Note: the PDK is modified. The flow below ran on ASAP7 with modified .lib files, in which the cells' delays, pin capacitances and power were randomly rescaled. The results are therefore not those of the original ASAP7. The other PDK files (.lef, .gds, wire RC) are unchanged.

## src/rtl/down_counter.sv

```systemverilog
// Loadable down counter with a one-shot or auto-reload terminal-count pulse.
// Every output is registered; the next-state logic is in one always_comb block.
module down_counter #(
    parameter int unsigned WIDTH = 4
) (
    input  logic             clk,
    input  logic             reset,
    input  logic             load,
    input  logic [WIDTH-1:0] load_value,
    input  logic             enable,
    input  logic             auto_reload,
    output logic [WIDTH-1:0] counter,
    output logic             zero,
    output logic             tc_pulse,
    output logic             busy
);

    typedef enum logic {
        IDLE,
        RUN
    } state_t;

    localparam logic [WIDTH-1:0] ONE = WIDTH'(1);

    state_t           state_q, state_d;
    logic [WIDTH-1:0] counter_q, counter_d;
    logic [WIDTH-1:0] reload_q, reload_d;
    logic             zero_q, zero_d;
    logic             tc_pulse_q, tc_pulse_d;
    logic             busy_q, busy_d;

    always_comb begin
        state_d    = state_q;
        counter_d  = counter_q;
        reload_d   = reload_q;
        tc_pulse_d = 1'b0;

        if (load) begin
            // A load restarts immediately and drops any terminal count due on this edge.
            counter_d = load_value;
            reload_d  = load_value;
            state_d   = (load_value != '0) ? RUN : IDLE;
        end else if (state_q == RUN && enable) begin
            if (counter_q == ONE) begin
                tc_pulse_d = 1'b1;
                if (auto_reload) begin
                    counter_d = reload_q;
                end else begin
                    counter_d = '0;
                    state_d   = IDLE;
                end
            end else begin
                counter_d = counter_q - ONE;
            end
        end

        // Status flags are derived from next-state values so they stay in step with counter.
        zero_d = (counter_d == '0);
        busy_d = (state_d == RUN);
    end

    always_ff @(posedge clk) begin
        if (reset) begin
            state_q    <= IDLE;
            counter_q  <= '0;
            reload_q   <= '0;
            zero_q     <= 1'b1;
            tc_pulse_q <= 1'b0;
            busy_q     <= 1'b0;
        end else begin
            state_q    <= state_d;
            counter_q  <= counter_d;
            reload_q   <= reload_d;
            zero_q     <= zero_d;
            tc_pulse_q <= tc_pulse_d;
            busy_q     <= busy_d;
        end
    end

    assign counter  = counter_q;
    assign zero     = zero_q;
    assign tc_pulse = tc_pulse_q;
    assign busy     = busy_q;

endmodule

```

## config.mk

```make
export PLATFORM = asap7
export DESIGN_NAME = down_counter
export DESIGN_NICKNAME = d
export VERILOG_FILES = /design/src/rtl/down_counter.sv
export SDC_FILE = /design/constraint.sdc
export NUM_CORES = 1
export LEC_CHECK = 0
export BC_NLDM_LIB_FILES = /design/modified/asap7sc7p5t_AO_RVT_FF_nldm_211120.lib /design/modified/asap7sc7p5t_INVBUF_RVT_FF_nldm_220122.lib /design/modified/asap7sc7p5t_OA_RVT_FF_nldm_211120.lib /design/modified/asap7sc7p5t_SIMPLE_RVT_FF_nldm_211120.lib /design/modified/asap7sc7p5t_SEQ_RVT_FF_nldm_220123.lib
export BUFFER_PORTS_ARGS = -buffer_cell BUFx2_ASAP7_75t_R
export CORE_MARGIN = 1.5
export CORE_UTILIZATION = 45
export CORNER = BC
export CTS_BUF_LIST = BUFx16f_ASAP7_75t_R
export DETAILED_ROUTE_END_ITERATION = 8
export PLACE_DENSITY = 0.7
export SLEW_MARGIN = 20
export SYNTH_ARGS = -nofsm -noshare
export SYNTH_HDL_FRONTEND = slang
export SYNTH_SLANG_ARGS = --single-unit
```

## constraint.sdc

```tcl
# times in ps, capacitances in fF
create_clock -name clk -period 300 [get_ports clk]
set_clock_uncertainty 5 [all_clocks]
set_input_delay 15 -clock clk [delete_from_list [all_inputs] [get_ports clk]]
set_output_delay 15 -clock clk [all_outputs]
set_load 2 [all_outputs]
```

## asap7_excerpts/config.mk

```make
# From asap7/config.mk (excerpt)
# A value set with ?= is a default, which the design's own settings replace.
export DONT_USE_CELLS          = *x1p*_ASAP7* *xp*_ASAP7*
export DONT_USE_CELLS          += SDF* ICG*
export IO_PLACER_H             ?= M4
export IO_PLACER_V             ?= M5
export PLACE_DENSITY ?= 0.60
export MIN_ROUTING_LAYER       ?= M2
export MIN_CLK_ROUTING_LAYER   ?= M4
export MAX_ROUTING_LAYER       ?= M7
```

## asap7_excerpts/tech.lef

```lef
# From asap7/lef/asap7_tech_1x_201209.lef (excerpt)
LAYER M2
  TYPE ROUTING ;
  DIRECTION HORIZONTAL ;
  WIDTH 0.018 ;
  PITCH 0.045 0.036 ;
END M2
LAYER M3
  TYPE ROUTING ;
  DIRECTION VERTICAL ;
  PITCH 0.036 ;
  WIDTH 0.018 ;
END M3
LAYER M4
  TYPE ROUTING ;
  DIRECTION HORIZONTAL ;
  PITCH 0.048 ;
  WIDTH 0.024 ;
END M4
LAYER M5
  TYPE ROUTING ;
  DIRECTION VERTICAL ;
  PITCH 0.048 ;
  WIDTH 0.024 ;
END M5
LAYER M6
  TYPE ROUTING ;
  DIRECTION HORIZONTAL ;
  PITCH 0.064 ;
  WIDTH 0.032 ;
END M6
LAYER M7
  TYPE ROUTING ;
  DIRECTION VERTICAL ;
  PITCH 0.064 ;
  WIDTH 0.032 ;
  TYPE ROUTING ;
  DIRECTION VERTICAL ;
END M7
# From asap7/lef/asap7sc7p5t_28_R_1x_220121a.lef (excerpt)
SITE asap7sc7p5t
  CLASS CORE ;
  SIZE 0.054 BY 0.270 ;
END asap7sc7p5t
```

## asap7_excerpts/setRC.tcl

```tcl
# From asap7/setRC.tcl (excerpt)
# Resistance in kohm and capacitance in fF, per um of wire. Final timing uses extracted values instead.
set_layer_rc -layer M2 -resistance 4.62311E-02 -capacitance 1.84542E-01
set_layer_rc -layer M3 -resistance 3.63251E-02 -capacitance 1.53955E-01
set_layer_rc -layer M4 -resistance 2.03083E-02 -capacitance 1.89434E-01
set_layer_rc -layer M5 -resistance 1.93005E-02 -capacitance 1.71593E-01
set_layer_rc -layer M6 -resistance 1.18619E-02 -capacitance 1.76146E-01
set_layer_rc -layer M7 -resistance 1.25311E-02 -capacitance 1.47030E-01
set_wire_rc -signal -resistance 3.23151E-02 -capacitance 1.73323E-01
set_wire_rc -clock -resistance 5.13971E-02 -capacitance 1.44549E-01
```

## asap7_excerpts/modified/cells.lib

```liberty
/* Modified .lib (not the original ASAP7 values) */
/* Excerpt of the modified library that the flow read. It holds, for a selection of cell families,
   the type with the most total area after synthesis (run 1). It also covers part of the worst setup
   path after synthesis (run 1). Delay tables are given for some arcs of that path, cut to the rows
   and columns near its slews and loads. Of an arc's conditions, only those that set its delay on
   the path are kept. The other tables are samples, cut to their first index points. All files have
   the units and conditions of the first. Other cells, attributes and tables are omitted. */
/* /design/modified/asap7sc7p5t_AO_RVT_FF_nldm_211120.lib (modified) */
library (asap7sc7p5t_AO_RVT_FF_nldm_211120) {
  delay_model : table_lookup;
  capacitive_load_unit (1,ff);
  leakage_power_unit : "1pW";
  time_unit : "1ps";
  voltage_unit : "1V";
  input_threshold_pct_fall : 50;
  input_threshold_pct_rise : 50;
  nom_voltage : 0.77;
  output_threshold_pct_fall : 50;
  output_threshold_pct_rise : 50;
  slew_lower_threshold_pct_fall : 10;
  slew_lower_threshold_pct_rise : 10;
  slew_upper_threshold_pct_fall : 90;
  slew_upper_threshold_pct_rise : 90;
  lu_table_template (delay_template_7x7_x1) {
    variable_1 : input_net_transition;
    variable_2 : total_output_net_capacitance;
  }
  cell (AO21x2_ASAP7_75t_R) {
    area : 0.10206;
    pin (Y) {
      direction : output;
      function : "(A1 * A2) + (B)";
      timing () {
        related_pin : "A2";
        timing_sense : positive_unate;
        timing_type : combinational;
        cell_fall (delay_template_7x7_x1) {
          index_1 ("5, 10");
          index_2 ("1.44, 2.88");
          values ( \
            "14.3915, 16.5172", \
            "15.5327, 17.6591" \
          );
        }
      }
    }
    pin (A1) {
      direction : input;
      capacitance : 0.52669;
      rise_capacitance : 0.52669;
      fall_capacitance : 0.520971;
    }
    pin (A2) {
      direction : input;
      capacitance : 0.540224;
      rise_capacitance : 0.54016;
      fall_capacitance : 0.540224;
    }
    pin (B) {
      direction : input;
      capacitance : 0.540439;
      rise_capacitance : 0.534324;
      fall_capacitance : 0.540439;
    }
  }
  cell (AO31x2_ASAP7_75t_R) {
    area : 0.23328;
    leakage_power () {
      value : 79.3705;
    }
    pin (Y) {
      direction : output;
      function : "(A1 * A2 * A3) + (B)";
    }
    pin (A1) {
      direction : input;
      capacitance : 1.05112;
      rise_capacitance : 1.0372;
      fall_capacitance : 1.05112;
    }
    pin (A2) {
      direction : input;
      capacitance : 0.984019;
      rise_capacitance : 0.984019;
      fall_capacitance : 0.982625;
    }
    pin (A3) {
      direction : input;
      capacitance : 0.97546;
      rise_capacitance : 0.97546;
      fall_capacitance : 0.974126;
    }
    pin (B) {
      direction : input;
      capacitance : 0.846575;
      rise_capacitance : 0.846575;
      fall_capacitance : 0.845997;
    }
  }
}
/* /design/modified/asap7sc7p5t_INVBUF_RVT_FF_nldm_220122.lib (modified) */
library (asap7sc7p5t_INVBUF_RVT_FF_nldm_211120) {
  lu_table_template (delay_template_7x7_x1) {
    variable_1 : input_net_transition;
    variable_2 : total_output_net_capacitance;
  }
  power_lut_template (power_template_7x7_x1) {
    variable_1 : input_transition_time;
    variable_2 : total_output_net_capacitance;
  }
  cell (BUFx2_ASAP7_75t_R) {
    area : 0.0729;
    leakage_power () {
      value : 79.1505;
    }
    pin (Y) {
      direction : output;
      function : "A";
      timing () {
        related_pin : "A";
        timing_sense : positive_unate;
        timing_type : combinational;
        cell_rise (delay_template_7x7_x1) {
          index_1 ("5, 10, 20");
          index_2 ("1.44, 2.88, 5.76");
          values ( \
            "10.6514, 12.571, 15.9749", \
            "11.9312, 13.846, 17.252", \
            "14.1994, 16.1022, 19.4995" \
          );
        }
      }
    }
    pin (A) {
      direction : input;
      capacitance : 0.55396;
      rise_capacitance : 0.55396;
      fall_capacitance : 0.553638;
    }
  }
  cell (INVx1_ASAP7_75t_R) {
    area : 0.04374;
    leakage_power () {
      value : 18.9174;
    }
    pin (Y) {
      direction : output;
      function : "!A";
      internal_power () {
        related_pin : "A";
        rise_power (power_template_7x7_x1) {
          index_1 ("5, 10, 20");
          index_2 ("0.72, 1.44, 2.88");
          values ( \
            "0.195142, 0.200979, 0.205768", \
            "0.187889, 0.191401, 0.194956", \
            "0.190422, 0.191795, 0.19294" \
          );
        }
      }
    }
    pin (A) {
      direction : input;
      capacitance : 0.471764;
      rise_capacitance : 0.471738;
      fall_capacitance : 0.471764;
    }
  }
  cell (INVx3_ASAP7_75t_R) {
    area : 0.0729;
    pin (Y) {
      direction : output;
      function : "!A";
      timing () {
        related_pin : "A";
        timing_sense : negative_unate;
        timing_type : combinational;
        cell_fall (delay_template_7x7_x1) {
          index_1 ("10, 20, 40");
          index_2 ("1.44, 2.88");
          values ( \
            "6.78763, 8.99823", \
            "8.42158, 11.4495", \
            "10.4492, 14.4235" \
          );
        }
      }
    }
    pin (A) {
      direction : input;
      capacitance : 1.35202;
      rise_capacitance : 1.35148;
      fall_capacitance : 1.35202;
    }
  }
}
/* /design/modified/asap7sc7p5t_OA_RVT_FF_nldm_211120.lib (modified) */
library (asap7sc7p5t_OA_RVT_FF_nldm_211120) {
  lu_table_template (delay_template_7x7_x1) {
    variable_1 : input_net_transition;
    variable_2 : total_output_net_capacitance;
  }
  power_lut_template (power_template_7x7_x1) {
    variable_1 : input_transition_time;
    variable_2 : total_output_net_capacitance;
  }
  cell (OA211x2_ASAP7_75t_R) {
    area : 0.11664;
    leakage_power () {
      value : 101.08;
    }
    pin (Y) {
      direction : output;
      function : "(A1 * B * C) + (A2 * B * C)";
      timing () {
        related_pin : "B";
        timing_sense : positive_unate;
        timing_type : combinational;
        when : "(A1 * A2 * C)";
        cell_fall (delay_template_7x7_x1) {
          index_1 ("5, 10, 20");
          index_2 ("1.44, 2.88, 5.76");
          values ( \
            "37.5892, 41.8212, 48.5437", \
            "39.9171, 44.1442, 50.8821", \
            "44.5148, 48.748, 55.4885" \
          );
        }
      }
      internal_power () {
        related_pin : "C";
        when : "(!A1 * A2 * B)";
        rise_power (power_template_7x7_x1) {
          index_1 ("5, 10");
          index_2 ("1.44, 2.88");
          values ( \
            "0.234615, 0.240748", \
            "0.232439, 0.238365" \
          );
        }
      }
    }
    pin (A1) {
      direction : input;
      capacitance : 0.405875;
      rise_capacitance : 0.402479;
      fall_capacitance : 0.405875;
    }
    pin (A2) {
      direction : input;
      capacitance : 0.427814;
      rise_capacitance : 0.42755;
      fall_capacitance : 0.427814;
    }
    pin (B) {
      direction : input;
      capacitance : 0.327763;
      rise_capacitance : 0.327763;
      fall_capacitance : 0.322718;
    }
    pin (C) {
      direction : input;
      capacitance : 0.335446;
      rise_capacitance : 0.335446;
      fall_capacitance : 0.329356;
    }
  }
}
/* /design/modified/asap7sc7p5t_SIMPLE_RVT_FF_nldm_211120.lib (modified) */
library (asap7sc7p5t_SIMPLE_RVT_FF_nldm_250407) {
  lu_table_template (delay_template_7x7) {
    variable_1 : input_net_transition;
    variable_2 : total_output_net_capacitance;
  }
  cell (AND3x1_ASAP7_75t_R) {
    area : 0.08748;
    cell_leakage_power : 62.5478;
    leakage_power () {
      value : 62.5478;
    }
    pin (Y) {
      direction : output;
      function : "(A * B * C)";
      timing () {
        related_pin : "B";
        timing_sense : positive_unate;
        timing_type : combinational;
        cell_fall (delay_template_7x7) {
          index_1 ("10, 20");
          index_2 ("0.72, 1.44, 2.88");
          values ( \
            "11.745, 13.5571, 16.8585", \
            "14.2543, 16.1115, 19.4528" \
          );
        }
      }
    }
    pin (A) {
      direction : input;
      capacitance : 0.476925;
      rise_capacitance : 0.476268;
      fall_capacitance : 0.476925;
    }
    pin (B) {
      direction : input;
      capacitance : 0.447086;
      rise_capacitance : 0.447086;
      fall_capacitance : 0.438931;
    }
    pin (C) {
      direction : input;
      capacitance : 0.471154;
      rise_capacitance : 0.471154;
      fall_capacitance : 0.462439;
    }
  }
  cell (NAND2x1_ASAP7_75t_R) {
    area : 0.08748;
    cell_leakage_power : 48.195;
    leakage_power () {
      value : 48.195;
    }
    pin (Y) {
      direction : output;
      function : "(!A) + (!B)";
      timing () {
        related_pin : "A";
        timing_sense : negative_unate;
        timing_type : combinational;
        cell_rise (delay_template_7x7) {
          index_1 ("5, 10");
          index_2 ("0.72, 1.44, 2.88");
          values ( \
            "7.98759, 10.0499, 14.0588", \
            "9.6758, 11.7504, 15.7866" \
          );
        }
      }
    }
    pin (A) {
      direction : input;
      capacitance : 1.02503;
      rise_capacitance : 1.02503;
      fall_capacitance : 0.993044;
    }
    pin (B) {
      direction : input;
      capacitance : 1.02652;
      rise_capacitance : 1.02499;
      fall_capacitance : 1.02652;
    }
  }
  cell (NOR2x1_ASAP7_75t_R) {
    area : 0.08748;
    cell_leakage_power : 46.7904;
    leakage_power () {
      value : 46.7904;
    }
    pin (Y) {
      direction : output;
      function : "(!A * !B)";
      timing () {
        related_pin : "A";
        timing_sense : negative_unate;
        timing_type : combinational;
        cell_rise (delay_template_7x7) {
          index_1 ("5, 10, 20");
          index_2 ("0.72, 1.44");
          values ( \
            "5.49154, 7.02048", \
            "6.47794, 8.05568", \
            "7.74874, 9.62984" \
          );
        }
      }
    }
    pin (A) {
      direction : input;
      capacitance : 1.01318;
      rise_capacitance : 0.979058;
      fall_capacitance : 1.01318;
    }
    pin (B) {
      direction : input;
      capacitance : 1.0269;
      rise_capacitance : 1.0269;
      fall_capacitance : 1.02507;
    }
  }
  cell (OR4x1_ASAP7_75t_R) {
    area : 0.10206;
    cell_leakage_power : 32.0963;
    leakage_power () {
      value : 32.0963;
    }
    pin (Y) {
      direction : output;
      function : "(A) + (B) + (C) + (D)";
      timing () {
        related_pin : "D";
        timing_sense : positive_unate;
        timing_type : combinational;
        cell_fall (delay_template_7x7) {
          index_1 ("20, 40");
          index_2 ("0.72, 1.44");
          values ( \
            "38.3345, 42.3137", \
            "41.6142, 45.6779" \
          );
        }
      }
    }
    pin (A) {
      direction : input;
      capacitance : 0.525544;
      rise_capacitance : 0.525544;
      fall_capacitance : 0.524304;
    }
    pin (B) {
      direction : input;
      capacitance : 0.490916;
      rise_capacitance : 0.481715;
      fall_capacitance : 0.490916;
    }
    pin (C) {
      direction : input;
      capacitance : 0.489867;
      rise_capacitance : 0.479733;
      fall_capacitance : 0.489867;
    }
    pin (D) {
      direction : input;
      capacitance : 0.504354;
      rise_capacitance : 0.493336;
      fall_capacitance : 0.504354;
    }
  }
  cell (XNOR2x2_ASAP7_75t_R) {
    area : 0.16038;
    cell_leakage_power : 78.7262;
    leakage_power () {
      value : 78.7262;
    }
    pin (Y) {
      direction : output;
      function : "(A * B) + (!A * !B)";
      timing () {
        related_pin : "A";
        timing_sense : non_unate;
        timing_type : combinational;
        cell_rise (delay_template_7x7) {
          index_1 ("5, 10");
          index_2 ("1.44, 2.88, 5.76");
          values ( \
            "17.0029, 18.8622, 22.2003", \
            "17.9504, 19.8141, 23.1488" \
          );
        }
      }
    }
    pin (A) {
      direction : input;
      capacitance : 0.725101;
      rise_capacitance : 0.720806;
      fall_capacitance : 0.725101;
    }
    pin (B) {
      direction : input;
      capacitance : 0.679608;
      rise_capacitance : 0.679608;
      fall_capacitance : 0.615205;
    }
  }
}
/* /design/modified/asap7sc7p5t_SEQ_RVT_FF_nldm_220123.lib (modified) */
library (asap7sc7p5t_SEQ_RVT_FF_nldm_220123) {
  lu_table_template (delay_template_7x7) {
    variable_1 : input_net_transition;
    variable_2 : total_output_net_capacitance;
  }
  power_lut_template (passive_power_template_7x1) {
    variable_1 : input_transition_time;
  }
  cell (DFFHQNx1_ASAP7_75t_R) {
    area : 0.2916;
    leakage_power () {
      value : 88.9118;
    }
    pin (QN) {
      direction : output;
      function : "IQN";
      timing () {
        related_pin : "CLK";
        timing_sense : non_unate;
        timing_type : rising_edge;
        cell_rise (delay_template_7x7) {
          index_1 ("5, 10, 20");
          index_2 ("1.44, 2.88, 5.76");
          values ( \
            "36.3445, 41.6822, 50.6165", \
            "37.8469, 43.1908, 52.1451", \
            "40.4005, 45.7373, 54.673" \
          );
        }
      }
    }
    pin (CLK) {
      direction : input;
      capacitance : 0.386287;
      rise_capacitance : 0.382912;
      fall_capacitance : 0.386287;
      internal_power () {
        when : "(!D * !QN)";
        fall_power (passive_power_template_7x1) {
          index_1 ("5, 10");
          values ( \
            "1.28469, 1.27432" \
          );
        }
      }
    }
    pin (D) {
      direction : input;
      capacitance : 0.459799;
      rise_capacitance : 0.459799;
      fall_capacitance : 0.458249;
    }
    ff (IQN,IQNN) {
      clocked_on : "CLK";
      next_state : "!D";
    }
  }
}
```

The following results are with the modified .lib, not the original.
==> Yosys cells after proc, flatten, opt, wreduce, memory -nomap -nowiden <==
Cells that the tools add are included.
{ "word_totals": {"reg_bits": 11, "out_inout_bits": 7, "word_cells": 26} }
{ "op_classes": {"reduce_logical": 7, "muxes": 10, "n_eq_ne": 2, "addsub": 1, "bitwise_logic": 1} }
{ "op_table": {"columns": ["cell", "count"], "rows": [
  ["two-way mux 4 bit", 4],
  ["two-way mux 1 bit", 6],
  ["== test 4 x 1 -> 1 bit (second input constant)", 1],
  ["zero test 4 bit", 1],
  ["nonzero test 2 bit", 2],
  ["nonzero test 4 bit", 1],
  ["subtractor 4 x 1 -> 4 bit (second input constant)", 1],
  ["AND reduction 3 bit", 1],
  ["OR reduction 3 bit", 1],
  ["inequality test 2 bit (second input constant)", 1],
  ["logical AND 1 bit", 1],
  ["NOT 1 bit", 1]
]} }

==> Depth between registers and ports, before layout <==
Gate-level depths: netlist (run 1).
{ "depth": {"word_depth": 5, "depth_mapped": 6, "depth_no_buf": 6} }

==> Least setup slack after synthesis (run 1) <==
OpenSTA, ideal clock, no wires.
{ "synth_path": {"path_type": "register to register", "start": "register counter_q[3], in the netlist counter[3]", "end": "register zero_q, in the netlist zero", "setup_slack_ps": 83.7, "arrival_time_ps": 205.6, "stages_incl_launch_ff": 7, "path_buffers": 0, "path_cell_list": "DFFHQNx1 -> INVx3 -> OR5x1 -> OR4x1 -> OA211x2 -> AND3x1 -> AO21x2"} }
{ "synth_between": {"elab_chain_cells": 5, "elab_cells_between_ends": 6, "cone_classes": "add/sub (1); eq/ne (1); mux (3); reduce/logical (1)"} }
{ "synth_rtl": {"columns": ["element", "line", "text"], "rows": [
  ["start: declaration", "26", "logic [WIDTH-1:0] counter_q, counter_d;"],
  ["start signal: assignment", "72", "counter_q <= counter_d;"],
  ["subtractor 4 x 1 -> 4 bit or == test 4 x 1 -> 1 bit (tied branches)", "53, 44", null],
  ["two-way mux 4 bit", "44", "if (counter_q == ONE) begin"],
  ["two-way mux 4 bit (*)", "43", "end else if (state_q == RUN && enable) begin"],
  ["two-way mux 4 bit (*)", "38", "if (load) begin"],
  ["zero test 4 bit (*)", "58", "zero_d = (counter_d == '0);"],
  ["end signal: assignment", "74", "zero_q <= zero_d;"],
  ["end: declaration", "28", "logic zero_q, zero_d;"]
]} }
Mark *: on every way between the ends. The rest lies on a longest branch, timed or not.
A chain may end at the register's enable or synchronous reset.

==> Final worst setup path (run 1) <==
{ "layout_path": {"start": "register counter_q[1], in the netlist counter[1]", "end": "register zero_q, in the netlist zero"} }
Same word-level chain as after synthesis.

==> The excerpt's cells in the synthesized netlist (run 1) <==
{ "synth_cell_usage": {"columns": ["lib_cell", "count", "area_um2"], "rows": [
  ["DFFHQNx1", 11, 3.208],
  ["OA211x2", 5, 0.583],
  ["INVx1", 13, 0.569],
  ["NOR2x1", 6, 0.525],
  ["XNOR2x2", 3, 0.481],
  ["NAND2x1", 5, 0.437],
  ["OR4x1", 4, 0.408],
  ["BUFx2", 5, 0.364],
  ["AND3x1", 3, 0.262],
  ["AO31x2", 1, 0.233],
  ["AO21x2", 1, 0.102],
  ["INVx3", 1, 0.073],
  ["other types (6)", 12, 1.196],
  ["total", 70, 8.442]
]} }

==> Slew, load and delay along the worst setup path after synthesis (run 1) <==
OpenSTA, ideal clock, no wires.
{ "synth_path_start": {"path_type": "register to register", "launch_clock_arrival_ps": 0.0} }
{ "synth_path_arcs": {"columns": ["lib_cell", "arc", "edges", "input_slew_ps", "output_load_fF", "cell_delay_ps", "t_out_ps"], "rows": [
  ["DFFHQNx1", "CLK to QN", "rise to rise", 0.0, 2.07, 37.2, 37.2],
  ["INVx3", "A to Y", "rise to fall", 20.7, 2.83, 11.5, 48.6],
  ["OR5x1", "C to Y", "fall to fall", 13.5, 2.53, 53.0, 101.6],
  ["OR4x1", "D to Y", "fall to fall", 28.8, 0.32, 37.6, 139.2],
  ["OA211x2", "B to Y", "fall to fall", 11.0, 1.46, 40.5, 179.6],
  ["AND3x1", "B to Y", "fall to fall", 16.6, 0.54, 13.0, 192.6],
  ["AO21x2", "A2 to Y", "fall to fall", 5.1, 0.46, 13.0, 205.6]
]} }
{ "synth_capture": {"arrival_time_ps": 205.6, "required_time_ps": 289.2, "setup_slack_ps": 83.7} }

The following results are with the modified .lib, not the original.
==> metrics.csv, run 1 <==
metric,value,unit
run status,completed,
Mapped Area,8.44,um^2
Cell Rows,15,
number of nets in the layout,94,
internal power summed over all cells,0.000219,W
buffers inserted during post-CTS setup optimization,0,
count of fill cells added during filler insertion,114,
critical path arrival,238,ps
Via Count,615,
standard cell core area,17.3,um^2
Peak supply drop,7060,uV
Initial Utilization,48.9,%
cell at the root of the clock tree,BUFx16f_ASAP7_75t_R,
synth top area cells,"DFFHQNx1_ASAP7_75t_R 38%, OA211x2_ASAP7_75t_R 6.9%, INVx1_ASAP7_75t_R 6.7%",
DR WL M4,17,um
RSZ-0062 raised after global routing,no,
number of cells on the worst reg-to-reg path,6,
Main synth FF type,DFFHQNx1_ASAP7_75t_R,
Yosys top cell area share,38.0,%
setup slack after layout,73.9,ps
clock network power share,46.7,%
I/O pin cnt,16,
DR WL/cell,1.37,um
Routed M3 length,68,um
"Max FO, Critical Path",5,
# port buffers,15,
Logic pwr share,11.2,%
share of flip-flops with an asynchronous set or reset,0,%
period utilisation layout,75.4,%
startpoint class of the critical path,register,
number of instances resized during post-cts repair,0,
drt via density,5.39,
fmax,4.42,GHz
most common cell in the netlist,INVx1_ASAP7_75t_R,
Setup-failing EPs final,0,
actual slew at the worst max-slew pin,33.8,ps
classification of the worst-slack hold path,in2reg,
total count of hold-check failures in the final report,0,
Leakage,4.70,nW
CTS H-Tree Depth,1,
critical path class,reg2reg,
total number of yosys warnings,1,
Total Neg Setup Slack,0,ps
Post-Synthesis Mean Instance Area,0.121,um^2
via count of the first global-routing pass,581,
hold buffer count at cts,0,
count of mapped cells out of synthesis,70,
first-pass iteration count of the detailed router,2,
max-cap viol count,0,
unique cell type count in the Yosys netlist,18,
Critical Path RT,312,ps
cell type contributing the most total cell area after synthesis,DFFHQNx1_ASAP7_75t_R,
Congestion Overflow GR,0,
Post-DRT Antenna Nets,0,
Sw Pwr,0.0000379,W
number of remaining DRC errors,0,
#FFs+latches synth,11,
WL final,156,um
clock sink count,11,
Die ar.,53.7,um^2
tightest slew margin relative to the limit,89.4,%
final slew viol count,0,
largest net degree at the start of global routing,15,
synth-to-layout area growth,30.9,%
horizontal extent of the die,7.33,um
hold path depth,2,
Reg power frac,42.0,%
Total GRT Usage,3.97,%
Worst setup EP type,register,
number of buffers on the longest clock path,2,
Worst-Skew Late Latency,22,ps
Detailed Place HPWL,124,um
fraction of layout instances using a drive strength above 1,41.7,%
"Net Count, Synth",79,
wire length of the first global-routing pass,253,um
Switching Fraction,14.7,%
Die Height,7.33,um
wire length the detailed router placed on M2,60,um
clock tree from TritonCTS,done,
initial drt markers,6,
clock-pin slew of the registers on the worst-case setup and hold paths,5,ps
gpl congestion,0.477,
cell types with the highest counts after synthesis,"13 x INVx1_ASAP7_75t_R, 11 x DFFHQNx1_ASAP7_75t_R, 6 x NOR2x1_ASAP7_75t_R",
Num CTS Buffers,3,
power density over the cells,23300,mW/mm^2
Setup Slack @ Placement,76.4,ps
proportion of synthesized chip area in sequential cells,38.0,%
diode count,0,
crit path time final,226,ps
==> through the flow <==
step / std cells / area [um^2] / power, W / hold WS [ps] / util (%)
6_report: 114 / 11.1 / 0.000257 / 2.38 / 64.0
2_1_floorplan: 70 / 8.44 / 0.000132 / 23.0 / -
3_5_place_dp: 110 / 10.0 / 0.000138 / 25.3 / 58.1
3_3_place_gp: 110 / 10.0 / 0.000138 / 25.3 / 58.1
4_1_cts: 114 / 11.1 / 0.000258 / 2.13 / 64.0
5_1_grt: 114 / 11.1 / 0.000261 / 1.70 / 64.0
==> worst max-delay path, stage by stage (launching register included) <==
cell and delay, ps:
DFFHQNx1_ASAP7_75t_R 39, NAND2x1_ASAP7_75t_R 10, OR5x1_ASAP7_75t_R 58, OR4x1_ASAP7_75t_R 40, OA211x2_ASAP7_75t_R 42, AND3x1_ASAP7_75t_R 13, AO21x2_ASAP7_75t_R 13
==> cells in the final DEF, fill, tap and decap left out <==
cell type             instances
AND4x1_ASAP7_75t_R            1
BUFx16f_ASAP7_75t_R           3
XNOR2x2_ASAP7_75t_R           3
AO21x1_ASAP7_75t_R            1
AO21x2_ASAP7_75t_R            1
INVx3_ASAP7_75t_R             1
NOR2x1_ASAP7_75t_R            6
BUFx2_ASAP7_75t_R            15
INVx1_ASAP7_75t_R            14
OR2x2_ASAP7_75t_R             1
OA21x2_ASAP7_75t_R            5
AO31x2_ASAP7_75t_R            1
OA211x2_ASAP7_75t_R           5
AND3x1_ASAP7_75t_R            3
OR4x1_ASAP7_75t_R             4
OR3x1_ASAP7_75t_R             2
DFFHQNx1_ASAP7_75t_R         11
NAND2x1_ASAP7_75t_R           5
OR5x1_ASAP7_75t_R             2
==> power by group through the flow <==
stage / Combinational, W / Clock, W / Sequential (W)
6_report: 0.0000288 / 0.000120 / 0.000108
5_1_grt: 0.0000301 / 0.000123 / 0.000108
4_1_cts: 0.0000291 / 0.000121 / 0.000108
3_5_place_dp: 0.0000289 / 0 / 0.000109
3_3_place_gp: 0.0000288 / 0 / 0.000109
2_1_floorplan: 0.0000231 / 0 / 0.000109
==> flip-flops by register name (all words and copies together) (netlist names) <==
signal	cells
busy	1
counter	4
reload_q	4
tc_pulse	1
zero	1
==> final cells by class <==
cell class / count / area, um^2 / share of cell area (%)
Timing Repair Buffer: 15 / 1.09 / 9.89
Clock inverter: 1 / 0.0437 / 0.396
Clock buffer: 3 / 0.962 / 8.71
Tap cell: 30 / 0.875 / 7.92
Inverter: 14 / 0.642 / 5.80
Sequential cell: 11 / 3.21 / 29.0
Multi-Input combinational cell: 40 / 4.23 / 38.3
==> final timing paths <==
path / startpoint / endpoint / slack, ps
worst max register to register: counter[1]$_SDFF_PP0_ / zero$_SDFF_PP1_ / 74
worst min register to register: reload_q[3]$_SDFFE_PP0P_ / reload_q[3]$_SDFFE_PP0P_ / 47
worst min-delay path: reset / reload_q[0]$_SDFFE_PP0P_ / 2
worst max-delay path: counter[1]$_SDFF_PP0_ / zero$_SDFF_PP1_ / 74
==> per-layer routing <==
layer | vias up | part of all wire (%) | GRT usage (%)
M6 | 0 | 0 | 0
M7 | - | 0 | 0
M5 | 0 | 5.8 | 2.62
M4 | 10 | 11 | 2.73
M1 | 258 | - | -
M2 | 314 | 38 | 7.75
M3 | 33 | 44 | 6.70
==> cells by family (layout without fill, tap and decap cells) <==
logic type,Yosys count,in the layout,synth area share (%)
buffers and inverters,19,33,11.9
and+or+nand+nor,24,24,26.4
DFF,11,11,38.0
xor gates and xnor gates,3,3,5.70
AOI/OAI and AO/OA,13,13,18.0
(Power assumes the default switching activity.)
==> run 2, diff against run 1 <==
--- a/config.mk
+++ b/config.mk
@@ -5,6 +5,7 @@
 export SDC_FILE = /design/constraint.sdc
 export NUM_CORES = 1
 export LEC_CHECK = 0
+export ABC_AREA = 1
 export BC_NLDM_LIB_FILES = /design/modified/asap7sc7p5t_AO_RVT_FF_nldm_211120.lib /design/modified/asap7sc7p5t_INVBUF_RVT_FF_nldm_220122.lib /design/modified/asap7sc7p5t_OA_RVT_FF_nldm_211120.lib /design/modified/asap7sc7p5t_SIMPLE_RVT_FF_nldm_211120.lib /design/modified/asap7sc7p5t_SEQ_RVT_FF_nldm_220123.lib
 export BUFFER_PORTS_ARGS = -buffer_cell BUFx2_ASAP7_75t_R
 export CORE_MARGIN = 1.5
@@ -12,7 +13,7 @@
 export CORNER = BC
 export CTS_BUF_LIST = BUFx16f_ASAP7_75t_R
 export DETAILED_ROUTE_END_ITERATION = 8
-export PLACE_DENSITY = 0.7
+export PLACE_DENSITY = 0.68
 export SLEW_MARGIN = 20
 export SYNTH_ARGS = -nofsm -noshare
 export SYNTH_HDL_FRONTEND = slang
==> constraint.sdc (replaced) <==
# times in ps, capacitances in fF
create_clock -name clk -period 210 [get_ports clk]
set_clock_uncertainty 5 [all_clocks]
set_input_delay 10.5 -clock clk [delete_from_list [all_inputs] [get_ports clk]]
set_output_delay 10.5 -clock clk [all_outputs]
set_load 2 [all_outputs]
The following results are with the modified .lib, not the original.
==> metrics.csv, run 2 <==
metric,value,unit,change
largest net degree at the start of global routing,12,,-3
Yosys top cell area share,29.9,%,-8.1 points
run status,completed,,
unique cell type count in the Yosys netlist,22,,+4
count of mapped cells out of synthesis,84,,+20%
critical-path cell with the highest stage delay,DFFHQNx1_ASAP7_75t_R,,
proportion of synthesized chip area in sequential cells,29.9,%,-8.1 points
Detailed Place HPWL,147,um,+18%
wire length the detailed router placed on M2,69,um,+15%
power density over the cells,28200,mW/mm^2,+21%
crit-path most repeated cell,AOI21x1_ASAP7_75t_R,,
Cell Rows,17,,+2
crit path time final,158,ps,-67.6 ps
number of buffers and inverters on the critical path,4,,+4
DR WL/cell,1.29,um,-5.4%
# port buffers,15,,unchanged
drt via density,4.98,,-7.7%
"Max FO, Critical Path",7,,+2
diode count,0,,unchanged
wire length of the first global-routing pass,296,um,+17%
number of buffers on the longest clock path,2,,unchanged
RSZ-0062 raised after global routing,no,,
critical path class,reg2reg,,
Post-Synthesis Mean Instance Area,0.128,um^2,+6.1%
I/O pin cnt,16,,unchanged
share of flip-flops with an asynchronous set or reset,0,%,unchanged
classification of the worst-slack hold path,in2reg,,
clock tree from TritonCTS,done,,
critical path arrival,170,ps,-68 ps
cell type contributing the most total cell area after synthesis,DFFHQNx1_ASAP7_75t_R,,
Num CTS Buffers,3,,unchanged
Mapped Area,10.7,um^2,+27%
Setup-failing EPs final,0,,unchanged
cell-by-cell listing of the critical path,INVx8 > NOR2x2 > AOI21x1 > INVx2 > AOI21x1 > NOR2x2 > INVx2 > NOR2x1 > AOI21x1 > INVx3,,
actual slew at the worst max-slew pin,63.9,ps,+30.1 ps
Critical Path RT,222,ps,-90 ps
horizontal extent of the die,7.89,um,+7.6%
initial drt markers,4,,-2
share of the core filled with cells in the final layout,60.7,%,-3.2 points
total number of yosys warnings,1,,unchanged
Congestion Overflow GR,0,,unchanged
synth top area cells,"DFFHQNx1_ASAP7_75t_R 30%, NOR2x1_ASAP7_75t_R 9.0%, AOI21x1_ASAP7_75t_R 8.7%",,
"most common cell after layout, fill and taps aside",BUFx2_ASAP7_75t_R,,
#FFs+latches synth,11,,unchanged
Worst-Skew Late Latency,22,ps,about the same
clock-pin slew of the registers on the worst-case setup and hold paths,5,ps,about the same
Total Neg Setup Slack,0,ps,unchanged
number of instances resized during post-cts repair,0,,unchanged
cell types with the highest counts after synthesis,"11 x DFFHQNx1_ASAP7_75t_R, 11 x NOR2x1_ASAP7_75t_R, 9 x AND2x2_ASAP7_75t_R, 9 x INVx1_ASAP7_75t_R, 8 x AOI21x1_ASAP7_75t_R",,
synth-to-layout area growth,26.1,%,
first-pass iteration count of the detailed router,2,,unchanged
clock sink count,11,,unchanged
"Net Count, Synth",93,,+18%
post-placement cell area,12.4,um^2,+23%
period utilisation layout,75.5,%,+0.090 points
family with the most delay on the worst path,flip-flops,,
fmax,6.31,GHz,+43%
Total GRT Usage,4.03,%,+0.059 points
"number of placed instances, taps included",130,,+18%
DR WL M4,15,um,-12%
number of non-filler instances in the completed layout,136,,+19%
CTS H-Tree Depth,1,,unchanged
tightest slew margin relative to the limit,80.0,%,-9.4 points
Peak supply drop,9300,uV,+32%
slowest cell delay on critical path,59,ps,about the same
cell at the root of the clock tree,BUFx16f_ASAP7_75t_R,,
WL final,176,um,+13%
summed area of non-filler cells in the final layout,13.5,um^2,+23%
gpl congestion,0.484,,+1.3%
final slew viol count,0,,unchanged
standard cell core area,22.3,um^2,+29%
most frequent cells in the layout,"17 x BUFx2_ASAP7_75t_R, 11 x NOR2x1_ASAP7_75t_R, 11 x DFFHQNx1_ASAP7_75t_R",,
Post-DRT Antenna Nets,0,,unchanged
Die ar.,62.2,um^2,+16%
Main synth FF type,DFFHQNx1_ASAP7_75t_R,,
Worst setup EP type,register,,
number of remaining DRC errors,0,,unchanged
Leakage,5.89,nW,+25%
Routed M3 length,82,um,+21%
max-cap viol count,0,,unchanged
total count of hold-check failures in the final report,0,,unchanged
Die Height,7.89,um,+7.6%
fraction of layout instances using a drive strength above 1,44.1,%,+2.5 points
Via Count,677,,+10%
Initial Utilization,48.2,%,-0.69 points
via count of the first global-routing pass,667,,+15%
startpoint class of the critical path,register,,
number of nets in the layout,112,,+19%
[run 2: cell types whose count changed after synthesis, moves of 4 or more]
cell and delta:
AND2x2_ASAP7_75t_R +9, AOI21x1_ASAP7_75t_R +8, BUFx2_ASAP7_75t_R -5, NOR2x1_ASAP7_75t_R +5
NOR3x1_ASAP7_75t_R +5, OA211x2_ASAP7_75t_R -5, INVx1_ASAP7_75t_R -4, INVx2_ASAP7_75t_R +4
OR4x1_ASAP7_75t_R -4
[run 2: where the power goes]
part / total (W) / leakage, nW / switching [W] / internal [W]
registers: 0.000157 / 1.04 / 0.00000627 / 0.000151
clock network: 0.000171 / 0.900 / 0.0000337 / 0.000138
logic: 0.0000532 / 3.95 / 0.0000261 / 0.0000270
total: 0.000382 / 5.89 / 0.0000661 / 0.000316
[run 2: worst reg2reg max path: cells and delay by family, from the launching register on]
family	cells	stage delay [ps]
compound gates	3	28
flops	1	59
simple gates	3	25
buf+inv	4	37
[run 2: final cells by class]
class                           instances  area [um^2]
Clock buffer                            3        0.962
Multi-Input combinational cell         53         6.09
Fill cell                             134         8.76
Timing Repair Buffer                   17         1.24
Clock inverter                          1       0.0437
Tap cell                               34        0.991
Inverter                               17         1.01
Sequential cell                        11         3.21
[run 2: what timing repair did]
action | 4_1_cts | 5_1_grt
hold buffers | 2 | 0
setup buffers | 0 | 0
endpoints found under the hold margin | 3 | 0
[run 2: routing by layer]
| layer | part of all wire (%) | track usage (%) |
|---|---|---|
| M2 | 39 | 7.38 |
| M5 | 5.1 | 2.24 |
| M6 | 0 | 0 |
| M3 | 47 | 7.70 |
| M4 | 8.5 | 2.55 |
| M7 | 0 | 0 |
[run 2: kinds of logic (layout without fill, tap and decap cells)]
family	Yosys count	in the layout	synth area share, %
buffers and inverters	20	38	13.4
AOI/OAI and AO/OA	19	19	22.8
and+or+nand+nor	34	34	33.9
DFF	11	11	29.9
[run 2: final timing paths]
kind | start | slack, ps | end | depth (start not counted)
max | counter[0]$_SDFF_PP0_ | 52 | zero$_SDFF_PP1_ | 10
min | auto_reload | 1 | busy$_SDFFE_PP0P_ | 3
max reg2reg | counter[0]$_SDFF_PP0_ | 52 | zero$_SDFF_PP1_ | 10
min reg2reg | reload_q[2]$_SDFFE_PP0P_ | 42 | reload_q[2]$_SDFFE_PP0P_ | 2
[run 2: stage by stage]
| stage | worst slack [ps] | hold WS, ps | power [W] |
|---|---|---|---|
| after floorplan | 60.0 | 8.18 | 0.000204 |
| after global placement | 49.7 | 17.2 | 0.000211 |
| after detailed placement | 49.2 | 17.3 | 0.000212 |
| after CTS | 51.3 | 0.728 | 0.000384 |
| after global routing | 46.7 | 2.09 | 0.000390 |
| final | 51.5 | 1.20 | 0.000382 |
==> run 3, diff against run 2 <==
==> constraint.sdc (replaced) <==
# times in ps, capacitances in fF
create_clock -name clk -period 160 [get_ports clk]
set_clock_uncertainty 5 [all_clocks]
set_input_delay 8 -clock clk [delete_from_list [all_inputs] [get_ports clk]]
set_output_delay 8 -clock clk [all_outputs]
set_load 2 [all_outputs]
The following results are with the modified .lib, not the original.
==> metrics.csv, run 3 (synthesized netlist as in run 2, its figures left out) <==
metric,value,unit,change
run status,completed,,
standard cell core area,22.3,um^2,unchanged
classification of the worst-slack hold path,in2reg,,
Critical Path RT,172,ps,-50 ps
WHS,3.48,ps,+2.27 ps
clock tree from TritonCTS,done,,
hold path startpoint,reset,,
horizontal extent of the die,7.89,um,unchanged
fraction of layout instances using a drive strength above 1,46.7,%,+2.6 points
max-cap viol count,0,,unchanged
number of non-filler instances in the completed layout,141,,+3.7%
synth-to-layout area growth,29.9,%,
DR WL/cell,1.27,um,-1.9%
diode count,0,,unchanged
Initial Utilization,48.2,%,unchanged
drt via density,5.07,,+1.9%
# port buffers,15,,unchanged
I/O pin cnt,16,,unchanged
clock network power share,44.6,%,-0.3 points
gpl congestion,0.486,,+0.56%
"number of placed instances, taps included",133,,+2.3%
startpoint of the most critical register-to-register path,counter[1]$_SDFF_PP0_,,
"Max FO, Critical Path",5,,-2
number of nets in the layout,117,,+4.5%
hold worst-path end,zero$_SDFF_PP1_,,
buffers inserted during post-CTS setup optimization,0,,unchanged
summed area of non-filler cells in the final layout,14.0,um^2,+3.0%
Sw Pwr,0.0000873,W,+32%
Worst setup EP type,register,,
clock-pin slew of the registers on the worst-case setup and hold paths,5,ps,about the same
Logic pwr share,15.0,%,+1.1 points
cell at the root of the clock tree,BUFx16f_ASAP7_75t_R,,
Total GRT Usage,4.08,%,+0.053 points
actual slew at the worst max-slew pin,40.1,ps,-23.8 ps
most frequent cells in the layout,"19 x BUFx2_ASAP7_75t_R, 11 x NOR2x1_ASAP7_75t_R, 11 x DFFHQNx1_ASAP7_75t_R",,
startpoint class of the critical path,register,,
power density over the cells,36100,mW/mm^2,+28%
first-pass iteration count of the detailed router,3,,+1
critical path arrival,161,ps,-10 ps
number of cells on the worst reg-to-reg path,10,,unchanged
crit path time final,149,ps,-9.91 ps
initial drt markers,6,,+2
Congestion Overflow GR,0,,unchanged
post-placement cell area,12.7,um^2,+2.1%
Die ar.,62.2,um^2,unchanged
critical path class,reg2reg,,
Detailed Place HPWL,148,um,+1.1%
Worst-Skew Late Latency,22,ps,about the same
internal power summed over all cells,0.000417,W,+32%
number of remaining DRC errors,0,,unchanged
Post-DRT Antenna Nets,0,,unchanged
Peak supply drop,12900,uV,+39%
wire length of the first global-routing pass,307,um,+3.7%
period utilisation layout,92.8,%,+17 points
fmax,6.73,GHz,+6.7%
largest net degree at the start of global routing,12,,unchanged
clock sink count,11,,unchanged
flop-to-flop setup slack,11,ps,-40 ps
Num CTS Buffers,3,,unchanged
hold path depth,4,,+1
Leakage,6.23,nW,+5.9%
Setup-failing EPs final,0,,unchanged
WL final,179,um,+1.7%
"most common cell after layout, fill and taps aside",BUFx2_ASAP7_75t_R,,
Critical R2R Capture,zero$_SDFF_PP1_,,
Total Neg Setup Slack,0,ps,unchanged
Die Height,7.89,um,unchanged
number of buffers on the longest clock path,2,,unchanged
via count of the first global-routing pass,718,,+7.6%
share of the core filled with cells in the final layout,62.5,%,+1.8 points
Cell Rows,17,,unchanged
CTS H-Tree Depth,1,,unchanged
RSZ-0062 raised after global routing,no,,
Reg power frac,40.4,%,-0.8 points
tightest slew margin relative to the limit,87.5,%,+7.4 points
Via Count,715,,+5.6%
final slew viol count,0,,unchanged
Switching Fraction,17.3,%,about the same
total count of hold-check failures in the final report,0,,unchanged
[run 3: changes by cell type in the layout (fill, tap and decap cells not counted)]
cell               previous run  this run
BUFx3_ASAP7_75t_R             0         3
BUFx2_ASAP7_75t_R            17        19
[run 3: stage by stage]
stage | setup WS (ps) | power, W
3_5_place_dp | 9.71 | 0.000280
6_report | 11.5 | 0.000504
4_1_cts | 11.0 | 0.000506
2_1_floorplan | 9.96 | 0.000267
5_1_grt | 5.25 | 0.000512
3_3_place_gp | 11.2 | 0.000279
[run 3: final cells by class]
| cell class | instances | area (um^2) |
|---|---|---|
| flip-flops and latches | 11 | 3.21 |
| repair buffers | 22 | 1.65 |
| multi-input cells | 53 | 6.09 |
| clock buffers | 3 | 0.962 |
| well taps | 34 | 0.991 |
| clock inverters | 1 | 0.0437 |
| fillers | 130 | 8.35 |
| inverters | 17 | 1.01 |
[run 3: worst max path at each step]
stage	from	to	slack (ps)
floorplan	counter[3]$_SDFF_PP0_	zero$_SDFF_PP1_	10
global placement	counter[1]$_SDFF_PP0_	zero$_SDFF_PP1_	11
detailed placement	counter[1]$_SDFF_PP0_	zero$_SDFF_PP1_	10
CTS	counter[1]$_SDFF_PP0_	zero$_SDFF_PP1_	11
global route	counter[1]$_SDFF_PP0_	zero$_SDFF_PP1_	5
finish	counter[1]$_SDFF_PP0_	zero$_SDFF_PP1_	11
[run 3: worst max-delay path, cell delays in order (launching register included)]
cell and delay, ps:
DFFHQNx1_ASAP7_75t_R 46, NAND2x2_ASAP7_75t_R 20, NOR2x2_ASAP7_75t_R 10, AOI21x1_ASAP7_75t_R 8
INVx2_ASAP7_75t_R 7, AOI21x1_ASAP7_75t_R 10, NOR2x2_ASAP7_75t_R 8, INVx2_ASAP7_75t_R 8
NOR2x1_ASAP7_75t_R 6, AOI21x1_ASAP7_75t_R 8, INVx3_ASAP7_75t_R 6
[run 3: timing repair]
| action | 4_1_cts | 5_1_grt |
|---|---|---|
| endpoints found under the hold margin | 4 | 0 |
| hold buffers | 4 | 0 |
| endpoints found under the setup margin | 0 | 0 |
| resized for setup | 0 | 0 |
[run 3: layer usage]
metal  vias to the layer above  global-route usage [%]  part of all wire [%]  wire [um]
M6                           0                       0                     0          0
M3                          27                    7.65                    47         84
M5                           0                    2.38                   5.6         10
M7                           -                       0                     0          0
M1                         309                       -                     -          -
M2                         369                    7.86                    40         71
M4                          10                    2.20                   6.7         12
[run 3: power by group through the flow]
stage | logic, W | registers [W] | clock network (W)
6_report | 0.0000757 | 0.000204 | 0.000225
5_1_grt | 0.0000794 | 0.000204 | 0.000229
4_1_cts | 0.0000765 | 0.000204 | 0.000226
3_5_place_dp | 0.0000740 | 0.000206 | 0
3_3_place_gp | 0.0000736 | 0.000206 | 0
2_1_floorplan | 0.0000608 | 0.000206 | 0
